--- config.mk ---
export PLATFORM = ihp-sg13g2
export DESIGN_NAME = scale_demux_flat
export DESIGN_NICKNAME = d
export VERILOG_FILES = /design/src/rtl/scale_demux_pkg.sv /design/src/rtl/scale_demux_if.sv /design/src/rtl/scale_demux_slot.sv /design/src/rtl/scale_demux.sv /design/src/flat_wrapper.sv
export SDC_FILE = /design/constraint.sdc
export NUM_CORES = 1
export LEC_CHECK = 0
export BUFFER_PORTS_ARGS = -buffer_cell sg13g2_buf_4
export CAP_MARGIN = 20
export CORE_MARGIN = 20
export CORE_UTILIZATION = 45
export DETAILED_ROUTE_END_ITERATION = 12
export PLACE_DENSITY = 0.76
export SLEW_MARGIN = 0
export SYNTH_ARGS = -nofsm -noshare
export SYNTH_HDL_FRONTEND = slang
export SYNTH_HIERARCHICAL = 1
export SYNTH_SLANG_ARGS = --single-unit
--- constraint.sdc ---
create_clock -name clk -period 1.04 [get_ports clk]
set_clock_uncertainty 0.05 [all_clocks]
set_input_delay 0.052 -clock clk [delete_from_list [all_inputs] [get_ports clk]]
set_output_delay 0.052 -clock clk [all_outputs]
set_load 0.1 [all_outputs]
--- src/rtl/scale_demux_pkg.sv ---
// -----------------------------------------------------------------------------
// scale_demux_pkg
// Shared types for the registered 1-to-2 demultiplexer:
//   slot_state_t   - occupancy of one output channel register
//   target_t       - decoded routing target of the current input word
//   decode_target  - maps sel_a to a target; anything not 0/1 is TGT_NONE
// -----------------------------------------------------------------------------
package scale_demux_pkg;

    typedef enum logic {SLOT_EMPTY, SLOT_FULL} slot_state_t;

    typedef enum logic [1:0] {TGT_A, TGT_B, TGT_NONE} target_t;

    // Case equality so an X/Z select never aliases onto a real channel.
    function automatic target_t decode_target(input logic sel);
        if (sel === 1'b1) begin
            return TGT_A;
        end
        if (sel === 1'b0) begin
            return TGT_B;
        end
        return TGT_NONE;
    endfunction

endpackage

--- src/rtl/scale_demux_if.sv ---
// -----------------------------------------------------------------------------
// scale_demux_if
// Bundles the input handshake, both output channel handshakes, the select
// error pulse and the per-channel transfer counters.
//   slave  modport - used by the demux itself
//   master modport - used by the producer/consumer side (e.g. a testbench)
// -----------------------------------------------------------------------------
interface scale_demux_if #(
    parameter int WIDTH = 8,
    parameter int CNT_W = 8
) ();
    timeunit 1ns;
    timeprecision 100ps;

    logic             in_valid;
    logic             in_ready;
    logic [WIDTH-1:0] in_data;
    logic             sel_a;

    logic             out_a_valid;
    logic             out_a_ready;
    logic [WIDTH-1:0] out_a_data;

    logic             out_b_valid;
    logic             out_b_ready;
    logic [WIDTH-1:0] out_b_data;

    logic             sel_err;
    logic [CNT_W-1:0] cnt_a;
    logic [CNT_W-1:0] cnt_b;

    modport slave (
        input  in_valid, in_data, sel_a, out_a_ready, out_b_ready,
        output in_ready, out_a_valid, out_a_data, out_b_valid, out_b_data,
               sel_err, cnt_a, cnt_b
    );

    modport master (
        output in_valid, in_data, sel_a, out_a_ready, out_b_ready,
        input  in_ready, out_a_valid, out_a_data, out_b_valid, out_b_data,
               sel_err, cnt_a, cnt_b
    );

endinterface

--- src/rtl/scale_demux_slot.sv ---
// -----------------------------------------------------------------------------
// demux_slot
// One-entry output register for a single demux channel.
//   clk, rst_   - clock, asynchronous active-low reset
//   i_wr_en     - load i_data this cycle (already qualified by the top)
//   i_data      - word to load
//   i_ready     - downstream consumer accepts the held word
//   o_valid     - slot is FULL
//   o_data      - held word
//   o_wr_ok     - slot can take a word this cycle (empty, or draining)
//   o_cnt       - number of words loaded, wrapping
// -----------------------------------------------------------------------------
module demux_slot
    import scale_demux_pkg::*;
#(
    parameter int WIDTH = 8,
    parameter int CNT_W = 8
) (
    input  logic             clk,
    input  logic             rst_,
    input  logic             i_wr_en,
    input  logic [WIDTH-1:0] i_data,
    input  logic             i_ready,
    output logic             o_valid,
    output logic [WIDTH-1:0] o_data,
    output logic             o_wr_ok,
    output logic [CNT_W-1:0] o_cnt
);
    timeunit 1ns;
    timeprecision 100ps;

    slot_state_t      r_state;
    slot_state_t      w_state_nxt;
    logic             w_drain;
    logic [WIDTH-1:0] r_data;
    logic [CNT_W-1:0] r_cnt;

    assign w_drain = (r_state == SLOT_FULL) & i_ready;

    always_ff @(posedge clk or negedge rst_) begin
        if (!rst_) begin
            r_state <= SLOT_EMPTY;
        end else begin
            r_state <= w_state_nxt;
        end
    end

    always_comb begin
        w_state_nxt = r_state;
        case (r_state)
            SLOT_EMPTY: if (i_wr_en) w_state_nxt = SLOT_FULL;
            SLOT_FULL:  if (w_drain && !i_wr_en) w_state_nxt = SLOT_EMPTY;
            default:    w_state_nxt = SLOT_EMPTY;
        endcase
    end

    always_comb begin
        o_valid = (r_state == SLOT_FULL);
        // A draining slot can be refilled in the same cycle.
        o_wr_ok = (r_state == SLOT_EMPTY) | i_ready;
    end

    always_ff @(posedge clk or negedge rst_) begin
        if (!rst_) begin
            r_data <= '0;
            r_cnt  <= '0;
        end else if (i_wr_en) begin
            r_data <= i_data;
            r_cnt  <= r_cnt + CNT_W'(1);
        end
    end

    assign o_data = r_data;
    assign o_cnt  = r_cnt;

endmodule

--- src/rtl/scale_demux.sv ---
// -----------------------------------------------------------------------------
// scale_demux
// Registered 1-to-2 demultiplexer: steers in_data to channel A (sel_a = 1)
// or channel B (sel_a = 0); each channel is a one-entry valid/ready register.
//   clk, rst_  - clock, asynchronous active-low reset
//   bus        - scale_demux_if.slave: input handshake + in_data + sel_a,
//                channel A/B valid/ready/data, sel_err pulse, cnt_a/cnt_b
// An X/Z select blocks the input (in_ready = 0) and raises sel_err for one
// cycle per offending cycle; no slot or counter changes.
// -----------------------------------------------------------------------------
module scale_demux
    import scale_demux_pkg::*;
#(
    parameter int WIDTH = 8,
    parameter int CNT_W = 8
) (
    input  logic             clk,
    input  logic             rst_,
    scale_demux_if.slave     bus
);
    timeunit 1ns;
    timeprecision 100ps;

    target_t w_tgt;
    logic    w_ok_a;
    logic    w_ok_b;
    logic    w_in_ready;
    logic    w_wr_a;
    logic    w_wr_b;
    logic    r_sel_err;

    always_comb begin
        w_tgt = decode_target(bus.sel_a);
    end

    always_comb begin
        w_in_ready = 1'b0;
        case (w_tgt)
            TGT_A:   w_in_ready = w_ok_a;
            TGT_B:   w_in_ready = w_ok_b;
            default: w_in_ready = 1'b0;
        endcase
    end

    assign bus.in_ready = w_in_ready;
    assign w_wr_a       = bus.in_valid & w_in_ready & (w_tgt == TGT_A);
    assign w_wr_b       = bus.in_valid & w_in_ready & (w_tgt == TGT_B);

    always_ff @(posedge clk or negedge rst_) begin
        if (!rst_) begin
            r_sel_err <= 1'b0;
        end else begin
            r_sel_err <= bus.in_valid & (w_tgt == TGT_NONE);
        end
    end

    assign bus.sel_err = r_sel_err;

    demux_slot #(
        .WIDTH (WIDTH),
        .CNT_W (CNT_W)
    ) u_slot_a (
        .clk     (clk),
        .rst_    (rst_),
        .i_wr_en (w_wr_a),
        .i_data  (bus.in_data),
        .i_ready (bus.out_a_ready),
        .o_valid (bus.out_a_valid),
        .o_data  (bus.out_a_data),
        .o_wr_ok (w_ok_a),
        .o_cnt   (bus.cnt_a)
    );

    demux_slot #(
        .WIDTH (WIDTH),
        .CNT_W (CNT_W)
    ) u_slot_b (
        .clk     (clk),
        .rst_    (rst_),
        .i_wr_en (w_wr_b),
        .i_data  (bus.in_data),
        .i_ready (bus.out_b_ready),
        .o_valid (bus.out_b_valid),
        .o_data  (bus.out_b_data),
        .o_wr_ok (w_ok_b),
        .o_cnt   (bus.cnt_b)
    );

endmodule

--- src/flat_wrapper.sv ---
// flat-port wrapper written by rule: the top's interface ports become plain ports
module scale_demux_flat import scale_demux_pkg::*;
#(
    parameter int WIDTH = 8,
    parameter int CNT_W = 8
)
  (clk, rst_, bus_in_valid, bus_in_data, bus_sel_a, bus_out_a_ready, bus_out_b_ready, bus_in_ready, bus_out_a_valid, bus_out_a_data, bus_out_b_valid, bus_out_b_data, bus_sel_err, bus_cnt_a, bus_cnt_b);
  scale_demux_if #(.WIDTH(WIDTH), .CNT_W(CNT_W)) bus_i ();
  input  logic clk;
  input  logic rst_;
  input wire logic [$bits(bus_i.in_valid)-1:0] bus_in_valid;
  input wire logic [$bits(bus_i.in_data)-1:0] bus_in_data;
  input wire logic [$bits(bus_i.sel_a)-1:0] bus_sel_a;
  input wire logic [$bits(bus_i.out_a_ready)-1:0] bus_out_a_ready;
  input wire logic [$bits(bus_i.out_b_ready)-1:0] bus_out_b_ready;
  output wire logic [$bits(bus_i.in_ready)-1:0] bus_in_ready;
  output wire logic [$bits(bus_i.out_a_valid)-1:0] bus_out_a_valid;
  output wire logic [$bits(bus_i.out_a_data)-1:0] bus_out_a_data;
  output wire logic [$bits(bus_i.out_b_valid)-1:0] bus_out_b_valid;
  output wire logic [$bits(bus_i.out_b_data)-1:0] bus_out_b_data;
  output wire logic [$bits(bus_i.sel_err)-1:0] bus_sel_err;
  output wire logic [$bits(bus_i.cnt_a)-1:0] bus_cnt_a;
  output wire logic [$bits(bus_i.cnt_b)-1:0] bus_cnt_b;
  assign bus_i.in_valid = bus_in_valid;
  assign bus_i.in_data = bus_in_data;
  assign bus_i.sel_a = bus_sel_a;
  assign bus_i.out_a_ready = bus_out_a_ready;
  assign bus_i.out_b_ready = bus_out_b_ready;
  assign bus_in_ready = bus_i.in_ready;
  assign bus_out_a_valid = bus_i.out_a_valid;
  assign bus_out_a_data = bus_i.out_a_data;
  assign bus_out_b_valid = bus_i.out_b_valid;
  assign bus_out_b_data = bus_i.out_b_data;
  assign bus_sel_err = bus_i.sel_err;
  assign bus_cnt_a = bus_i.cnt_a;
  assign bus_cnt_b = bus_i.cnt_b;
  scale_demux #(.WIDTH(WIDTH), .CNT_W(CNT_W)) u_core (.clk(clk), .rst_(rst_), .bus(bus_i));
endmodule
==> results.json, run 1 <==
{
  "status": "finished with violations",
  "violations": "setup timing",
  "syn_area_um2": 2457,
  "ys_types": 16,
  "grt_pass1_wl_um": 7588,
  "cts_num_sinks": 34,
  "p_leak_nw": 119.2,
  "ys_seq_area_frac": 0.6780,
  "num_antenna_cells": 0,
  "synth_nets": 108,
  "fmax_ghz": 0.9420,
  "period_share": 1.021,
  "start_util": 0.4916,
  "start_kind": "flop",
  "metal3_usage": 0.08552,
  "core_um2": 4997,
  "synth_most_common_cell": "dfrbpq_1",
  "antenna_found_initial": 0,
  "port_buffers": 48,
  "critPathMaxFanout": 4,
  "rr_endpoint": "u_core/u_slot_b/o_cnt[4]",
  "cts_max_level": 3,
  "crit_arrival_ps": 1110,
  "hold-worst-slack_ps": 83.29,
  "grt_pass1_vias": 1080,
  "dieArea_um2": 12970,
  "grt-ovfl-total": 0,
  "post_synth.cell_area_avg_um2": 26.14,
  "peakVddDrop_uv": 13050,
  "clockBufferDepth": 2,
  "tap_cells": 0,
  "hpwl_um": 3767,
  "final_nets": 190,
  "tightest_slew_ps": 213.0,
  "synth_area_leader_cell": "dfrbpq_1",
  "slew_headroom": 0.9150,
  "hp-class": "in -> reg",
  "die_x_um": 113.9,
  "cap_violations": 0,
  "endpoint_kind": "flop",
  "root_buffer": "buf_4",
  "synth-seq-cells": 34,
  "r2r_cells": 7,
  "grt_busiest_layer": "Metal2",
  "reg2reg_slack_ps": -20,
  "cp-startpoint": "u_core/u_slot_b/o_valid",
  "endpoint": "u_core/u_slot_b/o_cnt[4]",
  "synth_ff_type": "dfrbpq_1",
  "drc_errors": 0,
  "setup_tns_ps": -32.37,
  "path_clk_slew_ps": 40,
  "fin_crit_ps": 1062,
  "worst_slack_ps": -21.60,
  "cts_buffers": 9,
  "worstReg2RegStart": "u_core/u_slot_b/o_valid",
  "wire_per_inst_um": 26.56,
  "rsz0062_at_grt": "yes",
  "drv_fanout": 0,
  "ios": 50,
  "viasPerCell": 5.166,
  "use_metal2": 0.1507,
  "place.gp.congestion": 0.5701,
  "die_h_um": 113.9,
  "grt_start_max_net_pins": 9,
  "routed_wl_um": 4807,
  "insertion_delay_ps": 210,
  "drtPass1Iterations": 4,
  "worst_ep_required_time_ps": 1090,
  "drive_gt1_frac": 0.4088,
  "fin_util": 0.7237,
  "yosysTopAreaCellShare": 0.6780,
  "synthCells": 94,
  "drt_iter0_drc": 13,
  "use_metal4": 0,
  "cts_tree": "built",
  "power.density_nw_per_um2": 1337,
  "syn_to_final_growth_pct": 47.19,
  "ant_nets": 0,
  "report.final.slew_viol_count": 0,
  "path_class": "reg -> reg",
  "num_rows": 18,
  "setup-violations-final": 2,
  "synthTopCellsByArea": "dfrbpq_1, mux2_1, xnor2_1",
  "synthTopCellsByCount": "dfrbpq_1, mux2_1, xnor2_1, nand2_1",
  "ys.warnings.count": 6,
  "hold_viol": 0,
  "grt_usage": 0.05703,
  "vias": 935
}
-- layout make-up --
class,count,area [µm²]
clock inverter,6,32.66
timing repair buffer,74,994.3
sequential,34,1675
tie,1,7.258
clock buffer,10,137.9
multi-input combinational,56,769.3
fill,216,1381
-- layer usage --
layer,share of wire,wire length (µm),up-vias
Metal2,0.56,2676,401
Metal3,0.43,2089,15
Metal5,0.0010,5,-
Metal1,-,-,517
Metal4,0.0075,36,2
-- what timing repair did --
action	CTS	global route
hold endpoints to repair	18	0
resized for setup	4	3
setup buffers	2	0
setup endpoints to repair	10	20
pin swaps	2	3
hold buffers	9	0
-- per-stage QoR --
stage | instances | power (mW) | instance area (µm²) | worst slack, ps
floorplan | 94 | 3.643 | 2473 | -215.8
global placement | 154 | 4.161 | 3259 | 12.23
detailed placement | 154 | 4.190 | 3259 | -47.19
CTS | 181 | 4.872 | 3603 | -24.27
global route | 181 | 4.999 | 3616 | -87.32
finish | 181 | 4.834 | 3616 | -21.60
-- how the worst min path moves through the flow --
stage               startpoint                         to  slack (ps)  cells past startpoint
2_1_floorplan             rst_   u_core/u_slot_a/o_cnt[3]         100                      0
3_3_place_gp    bus_in_data[4]  u_core/u_slot_a/o_data[4]         200                      2
3_5_place_dp    bus_in_data[5]  u_core/u_slot_b/o_data[5]         200                      2
5_1_grt        bus_out_a_ready    u_core/u_slot_a/o_valid          90                      4
6_report       bus_out_a_ready    u_core/u_slot_a/o_valid          80                      4
4_1_cts        bus_out_a_ready    u_core/u_slot_a/o_valid          80                      4
-- state kept, by name (all words and copies together), names as in the netlist --
name and cells:
u_core/u_slot_b/o_data 8, u_core/u_slot_b/o_valid 1, u_core/u_slot_a/o_data 8, u_core/u_slot_a/o_cnt 8
u_core/u_slot_a/o_valid 1, u_core/u_slot_b/o_cnt 8
-- worst max-delay path, stage by stage, from the launching register on --
cell and delay (ps):
dfrbpq_2 180, nand2b_1 40, nor2b_2 110, and2_1 110, and4_2 210, buf_2 100, nand2_2 60, xnor2_1 90
-- report_power, final --
| group | switching (mW) | total (mW) | internal (mW) |
|---|---|---|---|
| logic | 1.29 | 1.81 | 0.521 |
| clock network | 0.307 | 0.651 | 0.345 |
| registers | 0.186 | 2.37 | 2.19 |
-- logic make-up after synthesis --
| family | synth area share |
|---|---|
| other | 0.002954 |
| AOI/OAI and AO/OA | 0.005170 |
| buffers and inverters | 0.01034 |
| DFF | 0.6780 |
| xor gates and xnor gates | 0.09453 |
| and+or+nand+nor | 0.09084 |
| muxes | 0.1182 |
-- layout by cell type (no fill, tap or decap), types with 2 or more instances in the layout --
master         synthesis  final
buf_4                  0     60
dfrbpq_1              34     29
mux2_1                16     16
buf_1                  1     12
xnor2_1               12     12
dlygate4sd3_1          0      9
inv_1                  0      6
dfrbpq_2               0      5
nand2b_1               4      4
nand3_1                4      4
xor2_1                 4      4
and2_1                 3      3
nand2_2                0      3
nand2_1                6      3
buf_2                  2      3
and4_2                 2      2
nand4_1                2      2
Power figures use the tool's default switching activity.
==> run 2, diff against run 1 <==
--- a/config.mk
+++ b/config.mk
@@ -8,9 +8,9 @@
 export BUFFER_PORTS_ARGS = -buffer_cell sg13g2_buf_4
 export CAP_MARGIN = 20
 export CORE_MARGIN = 20
-export CORE_UTILIZATION = 45
+export CORE_UTILIZATION = 50
 export DETAILED_ROUTE_END_ITERATION = 12
-export PLACE_DENSITY = 0.76
+export PLACE_DENSITY = 0.8
 export SLEW_MARGIN = 0
 export SYNTH_ARGS = -nofsm -noshare
 export SYNTH_HDL_FRONTEND = slang
==> constraint.sdc (replaced) <==
create_clock -name clk -period 1 [get_ports clk]
set_clock_uncertainty 0.05 [all_clocks]
set_input_delay 0.1 -clock clk [delete_from_list [all_inputs] [get_ports clk]]
set_output_delay 0.1 -clock clk [all_outputs]
set_load 0.1 [all_outputs]
==> run 2 against run 1 <==
Sequential share of layout area decreased by 0.19 points. Combinational power up 5%. The flow still finishes with violations (setup timing). Setup slack got worse by 32 ps. Sequential power increased by 4%. First-iteration DRC count grew 100%. Register-to-register slack got worse by 30 ps. Hold slack lost 56 ps.
==> results.json, run 2 (synthesized netlist as in run 1, its figures left out) <==
{
  "antenna_found_initial": 0,
  "path_class": "reg -> reg",
  "drt_iter0_drc": 26,
  "rsz0062_at_grt": "yes",
  "grt_usage": 0.05493,
  "worst_slack_ps": -53.67,
  "grt-ovfl-total": 0,
  "cts_max_level": 3,
  "path_clk_slew_ps": 40,
  "peakVddDrop_uv": 11610,
  "wire_per_inst_um": 26.14,
  "drc_errors": 0,
  "slowest_delay_ps": 210,
  "slew_headroom": 0.9122,
  "violations": "setup timing",
  "hold_viol": 0,
  "stdcell_area_um2": 3631,
  "core_um2": 4473,
  "port_buffers": 48,
  "hpwl_um": 3630,
  "crit_arrival_ps": 1100,
  "period_share": 1.054,
  "viasPerCell": 5.223,
  "hp-class": "in -> reg",
  "start_util": 0.5493,
  "fmax_ghz": 0.9491,
  "layout_commonest_cell": "buf_4",
  "crit_chain": "nand2b_1 > nor2b_2 > and2_1 > and4_2 > buf_1 > nand2_2 > xnor2_1",
  "status": "finished with violations",
  "final_nets": 188,
  "ios": 50,
  "ant_nets": 0,
  "cts_tree": "built",
  "dieArea_um2": 12120,
  "n_fill_cell": 167,
  "num_rows": 17,
  "path_delay_family": "simple AND/OR/NAND/NOR gates",
  "cts_num_sinks": 34,
  "place.gp.congestion": 0.5634,
  "num_antenna_cells": 0,
  "worst_ep_required_time_ps": 1040,
  "fin_crit_ps": 1054,
  "cts_buffers": 9,
  "worst-path-buf-inv": 1,
  "grt_start_max_net_pins": 9,
  "layout_common_cells": "buf_4, dfrbpq_1, buf_1, mux2_1, xnor2_1",
  "die_h_um": 110.1,
  "critPathMaxFanout": 4,
  "drtPass1Iterations": 3,
  "setup-violations-final": 8,
  "tap_cells": 0,
  "tightest_slew_ps": 220.3,
  "drv_fanout": 0,
  "cap_violations": 0,
  "grt_pass1_wl_um": 7056,
  "power.density_nw_per_um2": 1389,
  "start_kind": "flop",
  "p_leak_nw": 87.78,
  "cp_slowest_cell": "and4_2",
  "routed_wl_um": 4679,
  "insertion_delay_ps": 210,
  "syn_to_final_growth_pct": 47.78,
  "power_mw": 5.041,
  "grt_pass1_vias": 1014,
  "place_area_um2": 3266,
  "clockBufferDepth": 2,
  "vias": 935,
  "drive_gt1_frac": 0.4358,
  "die_x_um": 110.1,
  "report.final.slew_viol_count": 0,
  "endpoint_kind": "flop",
  "root_buffer": "buf_4"
}
==> run 2: changes by cell type in the layout (fill, tap and decap cells not counted) <==
cell and delta:
nand2_2 +1, buf_8 +6, buf_16 +1, buf_4 -4
dlygate4sd3_1 -9, nand2_1 -1, buf_1 +4
==> run 2: repair_timing <==
action                                  4_1_cts  5_1_grt
pin swaps                                     5        4
endpoints found under the setup margin       14       25
setup buffers                                 3        5
hold buffers                                  0        0
gates resized for setup                       6       14
==> run 2: power by group <==
| group | switching [mW] | total [mW] | internal [mW] |
|---|---|---|---|
| clock | 0.313 | 0.671 | 0.358 |
| combinational | 1.35 | 1.90 | 0.555 |
| sequential | 0.190 | 2.47 | 2.28 |
==> run 2: cell type report <==
type                    instances  area (µm²)  area share
clock buffers                  10       137.9     0.03798
tie cells                       1       7.258    0.001999
clock inverters                 6       32.66    0.008996
repair buffers                 72        1005      0.2769
multi-input cells              56       772.9      0.2129
flip-flops and latches         34        1675      0.4613
==> run 2: stage by stage <==
step                utilization  TNS, ps  cells  setup slack [ps]  hold WS (ps)
finish                   0.8118   -214.4    179            -53.67         27.18
global route             0.8118    -1295    179            -128.2         8.111
CTS                      0.7793   -130.0    174            -55.26         19.33
detailed placement       0.7302   -520.6    155            -90.97         230.5
global placement         0.7302   -252.3    155            -57.79         223.2
floorplan                     -    -2454     94            -255.8         147.0
==> run 2: final timing paths <==
check | start | to | cells past startpoint | slack (ps)
min | bus_in_data[6] | u_core/u_slot_a/o_data[6] | 2 | 30
min reg2reg | u_core/u_slot_b/o_cnt[7] | u_core/u_slot_b/o_cnt[7] | 1 | 240
max in group asynchronous | rst_ | u_core/u_slot_a/o_cnt[5] | 2 | 580
min in group asynchronous | rst_ | u_core/u_slot_a/o_data[5] | 1 | 40
max | u_core/u_slot_b/o_valid | u_core/u_slot_b/o_cnt[4] | 7 | -50
max reg2reg | u_core/u_slot_b/o_valid | u_core/u_slot_b/o_cnt[4] | 7 | -50
==> run 2: per-layer routing <==
layer / vias up / part of all wire / track usage / wire [µm]
Metal4: 0 / 0 / 0 / 0
Metal5: - / 0 / 0 / 0
Metal3: 0 / 0.44 / 0.08863 / 2081
Metal1: 513 / - / - / -
Metal2: 422 / 0.56 / 0.1371 / 2597
==> run 3, diff against run 2 <==
--- a/config.mk
+++ b/config.mk
@@ -5,12 +5,13 @@
 export SDC_FILE = /design/constraint.sdc
 export NUM_CORES = 1
 export LEC_CHECK = 0
+export ABC_AREA = 1
 export BUFFER_PORTS_ARGS = -buffer_cell sg13g2_buf_4
 export CAP_MARGIN = 20
 export CORE_MARGIN = 20
 export CORE_UTILIZATION = 50
 export DETAILED_ROUTE_END_ITERATION = 12
-export PLACE_DENSITY = 0.8
+export PLACE_DENSITY = 0.79
 export SLEW_MARGIN = 0
 export SYNTH_ARGS = -nofsm -noshare
 export SYNTH_HDL_FRONTEND = slang
==> run 3 against run 2 <==
The run still ends with setup timing unresolved. Global-route usage up 0.77 points. Setup slack worse by 7.8 ps. Non-clock buffer count up 15. Die area up 2.2%. Synthesized cell count up 19%. Flip-flop and latch count unchanged. Sequential share of layout area down 1.7 points. Highest routed layer is now Metal4. Total power up 3.5%. Sequential power up 2%. Wire length up 9.0%. Final cell count up 18%.
==> results.json, run 3 <==
{
  "routed_wl_um": 5099,
  "start_kind": "flop",
  "peakVddDrop_uv": 15210,
  "ios": 50,
  "dieArea_um2": 12380,
  "rsz0062_at_grt": "yes",
  "drt_iter0_drc": 92,
  "ys.warnings.count": 6,
  "synthTopCellsByArea": "dfrbpq_1, mux2_1, xnor2_1",
  "slowest_delay_ps": 190,
  "syn_area_um2": 2540,
  "cap_violations": 0,
  "worstReg2RegStart": "u_core/u_slot_a/o_valid",
  "finalNonFillerCells": 212,
  "dp.cells": 179,
  "ctsHoldBuffers": 0,
  "num_antenna_cells": 0,
  "syn_to_final_growth_pct": 48.71,
  "hold_start": "bus_in_data[0]",
  "layout_commonest_cell": "buf_4",
  "ys_seq_area_frac": 0.6557,
  "place.gp.congestion": 0.5276,
  "setup-violations-final": 9,
  "reg2reg_slack_ps": -60,
  "power.density_nw_per_um2": 1381,
  "synthCells": 112,
  "holdPathStages": 2,
  "period_share": 1.061,
  "cts_num_sinks": 34,
  "core_um2": 4834,
  "dp_slack_ps": -105.5,
  "crit_chain": "nand2b_1 > nand2_2 > nor2b_2 > buf_1 > nand2_2 > nor3_2 > nand4_1 > xnor2_1",
  "synthTopCellsByCount": "dfrbpq_1, mux2_1, inv_1, nand2_1, xnor2_1",
  "synth_most_common_cell": "dfrbpq_1",
  "fin_crit_ps": 1061,
  "grt_pass1_wl_um": 8193,
  "die_x_um": 111.3,
  "critPathMaxFanout": 4,
  "rr_endpoint": "u_core/u_slot_a/o_cnt[7]",
  "path_clk_slew_ps": 40,
  "path_delay_family": "simple AND/OR/NAND/NOR gates",
  "viasPerCell": 5.283,
  "status": "finished with violations",
  "drive_gt1_frac": 0.4292,
  "grt_start_max_net_pins": 9,
  "hold-worst-slack_ps": 22.54,
  "clockBufferDepth": 2,
  "switching_power_mw": 1.981,
  "fmax_ghz": 0.9421,
  "switching_share": 0.3797,
  "start_util": 0.5255,
  "cts_tree": "built",
  "hpwl_um": 3884,
  "cts_max_level": 3,
  "combPwrFrac": 0.384,
  "synth_ff_type": "dfrbpq_1",
  "cp_slowest_cell": "dfrbpq_2",
  "path_class": "reg -> reg",
  "antenna_found_initial": 0,
  "slew_headroom": 0.9105,
  "crit_arrival_ps": 1110,
  "violations": "setup timing",
  "tap_cells": 0,
  "port_buffers": 48,
  "report.final.slew_viol_count": 0,
  "endpoint_kind": "flop",
  "drc_errors": 0,
  "crit_path_frequent_cell": "nand2_2",
  "p_leak_nw": 101.5,
  "yosysTopAreaCellShare": 0.6557,
  "drtPass1Iterations": 4,
  "grt_pass1_vias": 1228,
  "ant_nets": 0,
  "drv_fanout": 0,
  "worstHoldEndpoint": "u_core/u_slot_a/o_data[0]",
  "vias": 1120,
  "worst-path-buf-inv": 1,
  "setup_tns_ps": -410.6,
  "synth-seq-cells": 34,
  "worst_ep_required_time_ps": 1050,
  "tightest_slew_ps": 224.4,
  "wire_per_inst_um": 24.05,
  "hold_viol": 0,
  "root_buffer": "buf_4",
  "p_clk_frac": 0.131,
  "die_h_um": 111.3,
  "p_seq_frac": 0.485,
  "hp-class": "in -> reg",
  "r2r_cells": 8,
  "final_nets": 221,
  "grt_usage": 0.06259,
  "ys_types": 19,
  "post_synth.cell_area_avg_um2": 22.68,
  "cts_buffers": 9,
  "layout_common_cells": "buf_4, buf_1, dfrbpq_1",
  "synth_area_leader_cell": "dfrbpq_1",
  "worst_slack_ps": -61.50,
  "num_rows": 18,
  "grt-ovfl-total": 0,
  "internal_power_mw": 3.236,
  "synth_nets": 126,
  "insertion_delay_ps": 220
}
## run 3: cell types whose count changed after synthesis, moves of 3 or more
| cell | before | now |
|---|---|---|
| and2_1 | 3 | 0 |
| nand2_1 | 6 | 9 |
| nor2_1 | 0 | 4 |
| xnor2_1 | 12 | 6 |
| inv_1 | 0 | 10 |
## run 3: kinds of logic (layout without fill, tap and decap cells)
| logic type | Yosys count | after routing | synth area share |
|---|---|---|---|
| AO/OA/AOI/OAI | 2 | 2 | 0.007143 |
| XOR/XNOR | 10 | 10 | 0.05714 |
| other | 1 | 1 | 0.002857 |
| buffers and inverters | 14 | 114 | 0.03429 |
| flip-flops | 34 | 34 | 0.6557 |
| AND/OR/NAND/NOR | 35 | 35 | 0.1286 |
| multiplexers | 16 | 16 | 0.1143 |
## run 3: how the worst max path moves through the flow
stage / slack (ps) / end / startpoint / depth (start not counted)
2_1_floorplan: -190 / u_core/u_slot_a/o_cnt[6] / u_core/u_slot_a/o_valid / 8
3_3_place_gp: -60 / u_core/u_slot_b/o_cnt[6] / bus_out_b_ready / 9
3_5_place_dp: -110 / u_core/u_slot_b/o_cnt[6] / bus_out_b_ready / 9
4_1_cts: -70 / u_core/u_slot_b/o_cnt[6] / u_core/u_slot_b/o_valid / 8
5_1_grt: -150 / u_core/u_slot_b/o_cnt[6] / u_core/u_slot_b/o_valid / 8
6_report: -60 / u_core/u_slot_a/o_cnt[7] / u_core/u_slot_a/o_valid / 8
## run 3: layout make-up
type / instances / area (µm²)
timing repair buffer: 87 / 1040
multi-input combinational: 63 / 814.7
sequential: 34 / 1680
clock buffer: 10 / 137.9
clock inverter: 6 / 32.66
inverter: 11 / 65.32
tie: 1 / 7.258
fill: 187 / 1056
## run 3: repair_timing
action / 4_1_cts / 5_1_grt
resized for setup: 9 / 12
setup endpoints to repair: 23 / 29
setup buffers: 22 / 8
pin swaps: 8 / 10
## run 3: layer usage
layer,global-route usage,wire length [µm],up-vias
Metal2,0.1608,2591,517
Metal5,0,0,-
Metal3,0.09784,2406,19
Metal4,0,101,0
Metal1,-,-,584
## run 3: stage by stage
| step | power [mW] | utilization | area [µm²] |
|---|---|---|---|
| final | 5.218 | 0.7815 | 3778 |
| after global routing | 5.397 | 0.7815 | 3778 |
| after CTS | 5.224 | 0.7797 | 3769 |
| after detailed placement | 4.507 | 0.7050 | 3407 |
| after global placement | 4.478 | 0.7050 | 3407 |
| after floorplan | 3.908 | - | 2569 |
## run 3: power by group through the flow
stage	logic [mW]	clock network (mW)	registers, mW
2_1_floorplan	0.271	0	3.64
3_3_place_gp	1.96	0	2.52
3_5_place_dp	1.97	0	2.54
4_1_cts	2.01	0.689	2.53
5_1_grt	2.08	0.758	2.56
6_report	2.01	0.683	2.53
